**src/rtl/lanes_rx_ctrl.sv**
```systemverilog
// Sequencer for the two-lane RX deserializer.
// Brings the deserializer up after rx_on, waits for its first valid word, supervises
// descr_rst symbol-boundary pulses with a watchdog, handles generation-speed changes,
// retries failed bring-ups and latches a link failure after MAX_RETRY in a row.
module lanes_rx_ctrl #(
    parameter int SETTLE_CYCLES = 16,
    parameter int FIRST_TIMEOUT = 512,
    parameter int WDOG_CYCLES   = 256,
    parameter int MAX_RETRY     = 3,
    parameter int CNT_WIDTH     = 16
) (
    input  logic                 clk,
    input  logic                 rst,
    input  logic                 rx_on,
    input  logic [1:0]           gen_speed_req,
    input  logic                 enable_dec,
    input  logic                 descr_rst,
    output logic                 enable_deser,
    output logic [1:0]           gen_speed,
    output logic                 rx_ready,
    output logic                 speed_chg_done,
    output logic                 retry_err,
    output logic                 link_fail,
    output logic [CNT_WIDTH-1:0] sym_count
);

    // One shared timer serves the settle count, the first-word timeout and the watchdog,
    // so it must be wide enough for the longest of the three.
    localparam int T_MAX = (SETTLE_CYCLES > FIRST_TIMEOUT)
                         ? ((SETTLE_CYCLES > WDOG_CYCLES) ? SETTLE_CYCLES : WDOG_CYCLES)
                         : ((FIRST_TIMEOUT > WDOG_CYCLES) ? FIRST_TIMEOUT : WDOG_CYCLES);
    localparam int TW    = (T_MAX > 1) ? $clog2(T_MAX) : 1;
    localparam int RW    = $clog2(MAX_RETRY + 1);

    typedef enum logic [2:0] {
        IDLE,
        SETTLE,
        WAIT_FIRST,
        ACTIVE,
        FAIL
    } state_t;

    state_t          state;
    logic [TW-1:0]   timer;
    logic [RW-1:0]   retry_cnt;
    logic            chg_flag;

    logic [1:0]      req_norm;
    logic            speed_diff;
    logic            retry_last;

    // Speed code 11 is not a real generation; it maps onto GEN4 (00).
    assign req_norm   = (gen_speed_req == 2'b11) ? 2'b00 : gen_speed_req;
    assign speed_diff = (req_norm != gen_speed);
    // This failure is the one that exhausts the retry budget.
    assign retry_last = (retry_cnt >= RW'(MAX_RETRY - 1));

    // Sequencer state, timer, retry bookkeeping and all registered outputs.
    always_ff @(posedge clk or negedge rst) begin
        if (!rst) begin
            state          <= IDLE;
            timer          <= '0;
            retry_cnt      <= '0;
            chg_flag       <= 1'b0;
            enable_deser   <= 1'b0;
            gen_speed      <= 2'b00;
            rx_ready       <= 1'b0;
            speed_chg_done <= 1'b0;
            retry_err      <= 1'b0;
            link_fail      <= 1'b0;
            sym_count      <= '0;
        end else begin
            // NOTE: sequential state uses non-blocking assignments only; the pulse outputs
            // get a default of 0 here and are overridden below on the single cycle they fire.
            speed_chg_done <= 1'b0;
            retry_err      <= 1'b0;

            if (!rx_on) begin
                // Dropping rx_on wins over every other event in every state.
                state        <= IDLE;
                timer        <= '0;
                retry_cnt    <= '0;
                chg_flag     <= 1'b0;
                enable_deser <= 1'b0;
                rx_ready     <= 1'b0;
                link_fail    <= 1'b0;
                sym_count    <= '0;
            end else begin
                case (state)
                    IDLE: begin
                        state     <= SETTLE;
                        gen_speed <= req_norm;
                        timer     <= '0;
                    end

                    SETTLE: begin
                        if (speed_diff) begin
                            // Deserializer is still disabled, so the new speed can be
                            // applied directly; settle time starts over.
                            gen_speed <= req_norm;
                            timer     <= '0;
                        end else if (timer == TW'(SETTLE_CYCLES - 1)) begin
                            state        <= WAIT_FIRST;
                            enable_deser <= 1'b1;
                            timer        <= '0;
                        end else begin
                            timer <= timer + 1'b1;
                        end
                    end

                    WAIT_FIRST: begin
                        if (speed_diff) begin
                            state        <= SETTLE;
                            enable_deser <= 1'b0;
                            gen_speed    <= req_norm;
                            chg_flag     <= 1'b1;
                            timer        <= '0;
                        end else if (enable_dec) begin
                            state          <= ACTIVE;
                            rx_ready       <= 1'b1;
                            retry_cnt      <= '0;
                            speed_chg_done <= chg_flag;
                            chg_flag       <= 1'b0;
                            sym_count      <= '0;
                            timer          <= '0;
                        end else if (timer == TW'(FIRST_TIMEOUT - 1)) begin
                            retry_err    <= 1'b1;
                            retry_cnt    <= retry_cnt + 1'b1;
                            enable_deser <= 1'b0;
                            timer        <= '0;
                            if (retry_last) begin
                                state     <= FAIL;
                                link_fail <= 1'b1;
                            end else begin
                                state <= SETTLE;
                            end
                        end else begin
                            timer <= timer + 1'b1;
                        end
                    end

                    ACTIVE: begin
                        if (speed_diff) begin
                            state        <= SETTLE;
                            enable_deser <= 1'b0;
                            rx_ready     <= 1'b0;
                            gen_speed    <= req_norm;
                            chg_flag     <= 1'b1;
                            sym_count    <= '0;
                            timer        <= '0;
                        end else if (descr_rst) begin
                            // A boundary pulse on the expiry cycle still counts as progress.
                            sym_count <= sym_count + 1'b1;
                            timer     <= '0;
                        end else if (!enable_dec || (timer == TW'(WDOG_CYCLES - 1))) begin
                            // Lost word alignment or silent deserializer: retry from settle.
                            retry_err    <= 1'b1;
                            retry_cnt    <= retry_cnt + 1'b1;
                            enable_deser <= 1'b0;
                            rx_ready     <= 1'b0;
                            sym_count    <= '0;
                            timer        <= '0;
                            if (retry_last) begin
                                state     <= FAIL;
                                link_fail <= 1'b1;
                            end else begin
                                state <= SETTLE;
                            end
                        end else begin
                            timer <= timer + 1'b1;
                        end
                    end

                    FAIL: begin
                        // Held here until rx_on is withdrawn.
                        enable_deser <= 1'b0;
                        link_fail    <= 1'b1;
                    end

                    default: begin
                        state <= IDLE;
                    end
                endcase
            end
        end
    end

endmodule

```
**config.mk**
```make
export PLATFORM = asap7
export DESIGN_NAME = lanes_rx_ctrl
export DESIGN_NICKNAME = d
export VERILOG_FILES = /design/src/rtl/lanes_rx_ctrl.sv
export SDC_FILE = /design/constraint.sdc
export NUM_CORES = 1
export LEC_CHECK = 0
export ABC_AREA = 1
export BUFFER_PORTS_ARGS = -buffer_cell BUFx2_ASAP7_75t_R
export CAP_MARGIN = 20
export CORE_MARGIN = 2
export CORE_UTILIZATION = 57
export CORNER = TC
export CTS_CLUSTER_SIZE = 16
export DETAILED_ROUTE_END_ITERATION = 10
export HOLD_SLACK_MARGIN = 2.0
export PLACE_DENSITY = 0.86
export REMOVE_ABC_BUFFERS = 1
export SYNTH_ARGS = -nofsm -noshare
export SYNTH_HDL_FRONTEND = slang
export SYNTH_SLANG_ARGS = --single-unit
```
**constraint.sdc**
```tcl
# times in ps, capacitances in fF
create_clock -name clk -period 400 [get_ports clk]
set_clock_uncertainty 5 [all_clocks]
set_input_delay 80 -clock clk [delete_from_list [all_inputs] [get_ports clk]]
set_output_delay 80 -clock clk [all_outputs]
set_load 1 [all_outputs]
```
==> impl_metrics.toml, run 1 <==
[placement]
dp_hpwl_um = 662.8
dpl.cell_count = 468
io_buffers = 29
post-place-ws_ps = 38.08
place_congestion = 0.5955

[clocking]
cts-resized-gates = 0
cts_hold_buffers = 0
post_cts.repair.setup_buffers = 0
cts_root_buf = "BUFx2"
ctsHtreeMaxLevel = 2
clock-sinks = 38
cts_max_path_buffers = 2
clkSlewWorstSetupHoldPaths_ps = 40
worstSkewPairLatency_ps = 56
cts_tree = "done"
cts_made_buffers = 5

[job]
drv_cap = 0

[finish]
syn_to_final_growth_pct = 12.27
seq_area_um2 = 14.41
fill_cells = 420
diodes = 0
drive_gt1_share_pct = 23.30
multi_input_area_um2 = 26.45
nNetsFinal = 418
fin_cells = 476

[min_path]
hold_path_class = "in2async"

[pwr]
p_clk_share_pct = 15.7
cellLeakagePower_nw = 35.89
pwr-share-seq_pct = 29.7
ir_drop_uv = 2071
p_int_mw = 0.1783
power.density_nw_per_um2 = 7507
power_switching_share_pct = 52.51
combinationalPowerShare_pct = 54.7
finalPower_mw = 0.3755
power.switching_mw = 0.1972

[critical_path]
critPathLaunchType = "flip-flop"
worstReg2RegEnd = "sym_count[8]$_DFFE_PN0P_"
slowest_delay_ps = 107
slowest_stage = "DFFASRHQNx1"
cp-end-kind = "flip-flop"
critPathRequiredTime_ps = 447
crit_chain = "NAND2x2 -> NOR3x2 -> INVx1 -> NOR2x2 -> AND3x4 -> NOR2x2 -> OAI22x1"
cp_max_fo = 12
ff2ff_path_depth = 7
rr_startpoint = "state[2]$_DFFE_PN0P_"
crit_start = "state[2]$_DFFE_PN0P_"
crit_family = "simple AND/OR/NAND/NOR gates"
cp-endpoint = "sym_count[8]$_DFFE_PN0P_"
cp_num_cells = 7
crit_top_cell = "NOR2x2"
cp.arrival_ps = 397
r2r_setup_slack_ps = 50
path_class = "reg2reg"
path_buf_inv = 1

[sta]
fin_crit_ps = 350.0
finalSetupViolCount = 0
slew_headroom_pct = 45.60
tns_ps = 0
worst_pin_slew_ps = 174.1
clock.fmax_ghz = 2.857
rsz0062_at_grt = "no"
hold_slack_ps = 43.28
fin_crit_sh_pct = 87.50
setup_ws_ps = 50.00
report.final.slew_viol_count = 0
hold_viol = 0

[status]
status = "finished clean"

[route]
drtIter0Drc = 83
vias_per_cell = 6.405
drc_errors = 0
ant_nets = 0
via_count = 3049
wl_um = 814
dr.pass1.iters = 4
wire_per_inst_um = 1.710

[grt]
grt_pass1_vias = 2859
grt_pass1_wl_mm = 1.362
grt_start_max_net_pins = 39
overflow = 0
grt_usage_pct = 6.194

[logic_synthesis]
syn_area_um2 = 44.56
async_flop_share_pct = 100.0
ys_seq_elements = 38
syn_avg_cell_area_um2 = 0.1299
synth_cells = 343
ys_seq_area_share_pct = 32.33
synthDistinctLibCells = 33
yosysWarnings = 1
ys.flop_type = "DFFASRHQNx1"

[die]
core_area_um2 = 75.58
io_pins = 30
fp.dieH_um = 12.84
dieWidth_um = 12.84
die_area_um2 = 164.9
num_rows = 32
initial_core_util_pct = 58.95
through the flow:
step / instance area, µm² / util (%)
floorplan: 45.26 / -
global placement: 49.41 / 65.37
detailed placement: 49.41 / 65.37
CTS: 50.02 / 66.18
global route: 50.02 / 66.18
finish: 50.02 / 66.18
sequential cells by signal, summed over array words and instances, names as in the netlist, 2 cells and up:
register / flops
gen_speed: 2
retry_cnt: 2
state: 3
sym_count: 16
timer: 9
metal layers:
metal	GRT usage (%)	wire, µm	part of all wire, %
M7	0	0	0
M3	13.61	450	55
M6	0	0	0
M4	1.442	64	7.9
M2	13.58	282	35
M5	1.084	16	2.0
worst min-delay path by stage:
stage | end | from | cells after the start
after detailed placement | sym_count[5]$_DFFE_PN0P_ | sym_count[5]$_DFFE_PN0P_ | 1
after global routing | gen_speed[0]$_DFFE_PN0P_ | rst | 1
after floorplan | sym_count[5]$_DFFE_PN0P_ | sym_count[5]$_DFFE_PN0P_ | 1
final | gen_speed[0]$_DFFE_PN0P_ | rst | 1
after global placement | sym_count[5]$_DFFE_PN0P_ | sym_count[5]$_DFFE_PN0P_ | 1
after CTS | retry_cnt[1]$_DFFE_PN0P_ | rst | 1
worst register-to-register path, stage by stage (launching register included):
cell and delay [ps]:
DFFASRHQNx1 107, NAND2x2 49, NOR3x2 30, INVx1 32, NOR2x2 24, AND3x4 35, NOR2x2 37, OAI22x1 28
placed cells by master, fill, tap and decap left out, types with 7 or more instances in the layout:
cell,n
AND2x2,13
NOR2x1,32
NAND2x2,7
NAND3x1,10
AND3x1,9
AOI21x1,17
NOR2x2,10
AO21x1,10
BUFx2,34
OR3x1,15
NAND2x1,44
INVx1,47
TIEHIx1,38
OAI22x1,8
OAI21x1,42
DFFASRHQNx1,38
power groups by stage:
stage / sequential, mW / clock, mW / combinational, mW
final: 0.112 / 0.0588 / 0.205
after global routing: 0.113 / 0.0628 / 0.215
after CTS: 0.112 / 0.0593 / 0.205
after detailed placement: 0.114 / 0 / 0.204
after global placement: 0.114 / 0 / 0.202
after floorplan: 0.112 / 0 / 0.172
layout make-up:
class                   instances  area share (%)
multi-input cells             240           52.87
flip-flops and latches         38           28.80
inverters                      57           5.479
repair buffers                 31           4.576
well taps                      64           3.731
tie cells                      38           3.323
clock buffers                   5          0.7287
clock inverters                 3          0.4955
cells in the mapped netlist, types with 9 or more instances:
library cell  count  area share [%]
AND2x2           13             2.6
AND3x1            9             1.8
AO21x1           10             2.0
AOI21x1          17             4.5
DFFASRHQNx1      38              32
INVx1            47             4.6
NAND2x1          44             8.6
NAND3x1          10             3.6
NOR2x1           32             6.3
NOR2x2           10             3.3
OAI21x1          42              11
OR3x1            15             2.9
cells by family after synthesis:
family          count (synthesis)  share of synthesized area [%]
compound gates                 81                          21.11
xor+xnor                        9                          3.272
flops                          38                          32.33
simple gates                  150                          34.98
buf+inv                        64                          8.213
other cells                     1                        0.09817
(Power assumes the default switching activity.)
==> inputs of run 2 (changes only) <==
==> constraint.sdc (replaced) <==
# times in ps, capacitances in fF
create_clock -name clk -period 360 [get_ports clk]
set_clock_uncertainty 5 [all_clocks]
set_input_delay 72 -clock clk [delete_from_list [all_inputs] [get_ports clk]]
set_output_delay 72 -clock clk [all_outputs]
set_load 1 [all_outputs]
==> impl_metrics.toml, run 2 (same netlist as run 1, synthesis figures left out) <==
[status]
status = "finished clean"

[route]
vias_per_cell = 6.423
via_count = 3083
wl_um = 795
drc_errors = 0
ant_nets = 0
wire_per_inst_um = 1.656
drtIter0Drc = 56
dr.pass1.iters = 5

[critical_path]
r2r_setup_slack_ps = 17
crit_start = "state[2]$_DFFE_PN0P_"
cp-end-kind = "flip-flop"
critPathRequiredTime_ps = 406
path_class = "reg2reg"
cp_max_fo = 12
critPathLaunchType = "flip-flop"
worstReg2RegEnd = "sym_count[5]$_DFFE_PN0P_"
rr_startpoint = "state[2]$_DFFE_PN0P_"
cp-endpoint = "sym_count[5]$_DFFE_PN0P_"
ff2ff_path_depth = 7
cp.arrival_ps = 388

[finish]
layout_common_cells = "INVx1 (47), NAND2x1 (44), OAI21x1 (42), DFFASRHQNx1 (38), TIEHIx1 (38)"
syn_to_final_growth_pct = 13.06
nNetsFinal = 422
fill_cells = 402
layout_commonest_cell = "INVx1"
diodes = 0
multi_input_area_um2 = 26.45
seq_area_um2 = 14.41
reg_top3 = "sym_count: 16 flops, timer: 9 flops, state: 3 flops"
top_register = "sym_count"
largest_reg_flops = 16
drive_gt1_share_pct = 24.04
post-route-util_pct = 66.65

[pwr]
ir_drop_uv = 2328
cellLeakagePower_nw = 36.46
power.density_nw_per_um2 = 8294

[die]
num_rows = 32
io_pins = 30
core_area_um2 = 75.58
initial_core_util_pct = 58.95
dieWidth_um = 12.84
die_area_um2 = 164.9
fp.dieH_um = 12.84

[sta]
rsz0062_at_grt = "no"
hold_viol = 0
tns_ps = 0
report.final.slew_viol_count = 0
worst_pin_slew_ps = 172.3
clock.fmax_ghz = 2.920
slew_headroom_pct = 46.15
setup_ws_ps = 17.48
fin_crit_sh_pct = 95.15
finalSetupViolCount = 0
fin_crit_ps = 342.5

[clocking]
cts_tree = "done"
clkSlewWorstSetupHoldPaths_ps = 39
cts_root_buf = "BUFx2"
ctsHtreeMaxLevel = 2
worstSkewPairLatency_ps = 55
cts_max_path_buffers = 2
cts_hold_buffers = 0
post_cts.repair.setup_buffers = 0
clock-sinks = 38
cts-resized-gates = 0
cts_made_buffers = 5

[grt]
grt_start_max_net_pins = 39
grt_pass1_wl_mm = 1.324
grt_usage_pct = 6.005
overflow = 0
grt_pass1_vias = 2943

[placement]
place_congestion = 0.6208
io_buffers = 29
post-place-ws_ps = 30.44
dp_hpwl_um = 656.8

[min_path]
hold_path_class = "in2async"

[job]
drv_cap = 0
[run 2: cell count changes in the layout (fill, tap and decap cells not counted), sizes merged]
cell,previous run,this run
BUF,36,40
[run 2: critical path, stage by stage, from the launching register on]
cell	delay, ps
DFFASRHQNx1	103
NAND2x2	46
NOR3x2	30
INVx1	31
NOR2x2	23
AND3x4	35
NOR2x2	35
OAI22x1	22
[run 2: worst min path at each step]
stage | slack (ps) | to | cells past startpoint | startpoint
floorplan | 46 | chg_flag$_DFFE_PN0P_ | 0 | rst
global placement | 51 | sym_count[5]$_DFFE_PN0P_ | 1 | sym_count[5]$_DFFE_PN0P_
detailed placement | 52 | chg_flag$_DFFE_PN0P_ | 1 | chg_flag$_DFFE_PN0P_
CTS | 39 | enable_deser$_DFFE_PN0P_ | 1 | rst
global route | 39 | gen_speed[0]$_DFFE_PN0P_ | 1 | rst
finish | 36 | gen_speed[1]$_DFFE_PN0P_ | 1 | rst
[run 2: area by class of cell]
cell class / count / share of cell area [%]
inverter: 57 / 5.441
tap: 64 / 3.705
multi-input combinational: 240 / 52.50
clock buffer: 5 / 0.7236
timing repair buffer: 35 / 5.239
tie: 38 / 3.300
clock inverter: 3 / 0.4920
sequential: 38 / 28.60
[run 2: routing by layer]
layer  vias up  wire [µm]  track usage (%)
M5           0         17            1.182
M1        1198          -                -
M6           0          0                0
M4          25         62            1.274
M7           -          0                0
M3         155        438            13.59
M2        1705        276            12.70
[run 2: power by group]
part / internal (mW) / total [mW] / switching (mW)
clock: 0.0181 / 0.0639 / 0.0458
sequential: 0.101 / 0.122 / 0.0211
combinational: 0.0807 / 0.231 / 0.151
[run 2: stage by stage]
stage	cell area (µm²)	power, mW	hold WS [ps]	cells
after floorplan	45.26	0.3155	45.84	373
after global placement	49.76	0.3542	50.86	472
after detailed placement	49.76	0.3567	52.02	472
after CTS	50.37	0.4192	39.05	480
after global routing	50.37	0.4354	38.96	480
final	50.37	0.4178	35.72	480
==> inputs of run 3 (changes only) <==
--- a/config.mk
+++ b/config.mk
@@ -9,12 +9,12 @@
 export BUFFER_PORTS_ARGS = -buffer_cell BUFx2_ASAP7_75t_R
 export CAP_MARGIN = 20
 export CORE_MARGIN = 2
-export CORE_UTILIZATION = 57
+export CORE_UTILIZATION = 50
 export CORNER = TC
 export CTS_CLUSTER_SIZE = 16
 export DETAILED_ROUTE_END_ITERATION = 10
 export HOLD_SLACK_MARGIN = 2.0
-export PLACE_DENSITY = 0.86
+export PLACE_DENSITY = 0.79
 export REMOVE_ABC_BUFFERS = 1
 export SYNTH_ARGS = -nofsm -noshare
 export SYNTH_HDL_FRONTEND = slang
==> impl_metrics.toml, run 3 (same netlist as run 1, synthesis figures left out) <==
[finish]
layout_commonest_cell = "INVx1"
fill_cells = 458
nNetsFinal = 421
layout_common_cells = "INVx1 (47), NAND2x1 (44), OAI21x1 (42), DFFASRHQNx1 (38), TIEHIx1 (38)"
largest_reg_flops = 16
drive_gt1_share_pct = 23.86
post-route-util_pct = 58.77
diodes = 0
fin_cells = 483
syn_to_final_growth_pct = 13.12
top_register = "sym_count"
reg_top3 = "sym_count: 16 flops, timer: 9 flops, state: 3 flops"

[placement]
place_congestion = 0.5801
dp_hpwl_um = 654
dpl.cell_count = 475
io_buffers = 29

[clocking]
ctsHtreeMaxLevel = 2
cts_tree = "done"
cts-resized-gates = 0
post_cts.repair.setup_buffers = 0
cts_made_buffers = 5
clock-sinks = 38
worstSkewPairLatency_ps = 56
cts_max_path_buffers = 2
clkSlewWorstSetupHoldPaths_ps = 41
cts_hold_buffers = 0
cts_root_buf = "BUFx2"

[route]
drc_errors = 0
via_count = 3019
routed-wl-m4_um = 67
wl_m2_um = 305
wl_um = 805
ant_nets = 0
dr.pass1.iters = 3
drtIter0Drc = 49
wire_per_inst_um = 1.667
topRoutingLayerUsed = "M5"
routed-wl-m3_um = 412
vias_per_cell = 6.251

[grt]
grt_start_max_net_pins = 39
overflow = 0
grt_pass1_wl_mm = 1.361
grt_usage_pct = 5.689
grt_pass1_vias = 2834

[die]
io_pins = 30
dieWidth_um = 13.44
core_area_um2 = 85.76
num_rows = 34
fp.dieH_um = 13.44
initial_core_util_pct = 51.95
die_area_um2 = 180.6

[pwr]
power.density_nw_per_um2 = 8324
ir_drop_uv = 2766
cellLeakagePower_nw = 36.36

[critical_path]
crit_chain = "NAND2x2 -> NOR3x2 -> INVx1 -> NOR2x2 -> AND3x4 -> NOR2x2 -> OAI22x1"
critPathLaunchType = "flip-flop"
critPathRequiredTime_ps = 406
crit_start = "state[2]$_DFFE_PN0P_"
path_buf_inv = 1
cp.arrival_ps = 388
slowest_delay_ps = 104
slowest_stage = "DFFASRHQNx1"
cp-end-kind = "flip-flop"
path_class = "reg2reg"
rr_startpoint = "state[2]$_DFFE_PN0P_"
cp_max_fo = 12
worstReg2RegEnd = "sym_count[9]$_DFFE_PN0P_"
ff2ff_path_depth = 7
r2r_setup_slack_ps = 18
crit_top_cell = "NOR2x2"
crit_family = "simple AND/OR/NAND/NOR gates"

[sta]
worst_pin_slew_ps = 164.9
hold_viol = 0
report.final.slew_viol_count = 0
finalSetupViolCount = 0
clock.fmax_ghz = 2.925
tns_ps = 0
slew_headroom_pct = 48.47
fin_crit_sh_pct = 94.97
rsz0062_at_grt = "no"
fin_crit_ps = 341.9

[job]
drv_cap = 0

[status]
status = "finished clean"

[min_path]
hold_path_class = "in2async"
run 3: cell types whose count changed in the layout (fill, tap and decap cells not counted):
cell,before,now
INVx3,4,5
BUFx3,6,5
INVx4,4,2
INVx5,0,1
run 3: worst max path at each step:
stage	to	slack, ps	depth (start not counted)
finish	sym_count[9]$_DFFE_PN0P_	18	7
floorplan	sym_count[12]$_DFFE_PN0P_	48	7
detailed placement	sym_count[12]$_DFFE_PN0P_	31	7
global route	sym_count[12]$_DFFE_PN0P_	9	7
global placement	sym_count[2]$_DFFE_PN0P_	34	8
CTS	sym_count[8]$_DFFE_PN0P_	22	7
run 3: area by class of cell:
| cell class | instances | area (µm²) | share of cell area, % |
|---|---|---|---|
| clock buffer | 5 | 0.3645 | 0.7232 |
| clock inverter | 3 | 0.2479 | 0.4918 |
| inverter | 57 | 2.741 | 5.438 |
| multi-input combinational | 240 | 26.45 | 52.47 |
| sequential | 38 | 14.41 | 28.58 |
| tap | 68 | 1.983 | 3.934 |
| tie | 38 | 1.662 | 3.298 |
| timing repair buffer | 34 | 2.552 | 5.062 |
run 3: power by group:
part           internal [mW]  leakage, nW  switching, mW
logic                 0.0805         30.2          0.154
clock network         0.0184        0.622         0.0472
registers              0.101         5.52         0.0184
run 3: metal layers:
metal  global-route usage (%)  vias to the layer above
M1                          -                     1197
M2                      12.91                     1648
M3                      11.84                      149
M4                      1.493                       25
M5                      1.214                        0
M6                          0                        0
M7                          0                        -
run 3: worst register-to-register path: stages, from the launching register on:
cell and delay, ps:
DFFASRHQNx1 104, NAND2x2 46, NOR3x2 30, INVx1 31, NOR2x2 23, AND3x4 35, NOR2x2 36, OAI22x1 27
run 3: through the flow:
stage	power [mW]	worst slack, ps	instance area (µm²)	hold slack, ps
floorplan	0.3155	48.01	45.26	45.84
global placement	0.3544	34.40	49.79	50.77
detailed placement	0.3568	30.52	49.79	51.83
CTS	0.4211	22.50	50.40	37.10
global route	0.4391	9.470	50.40	35.37
finish	0.4196	18.12	50.40	35.41
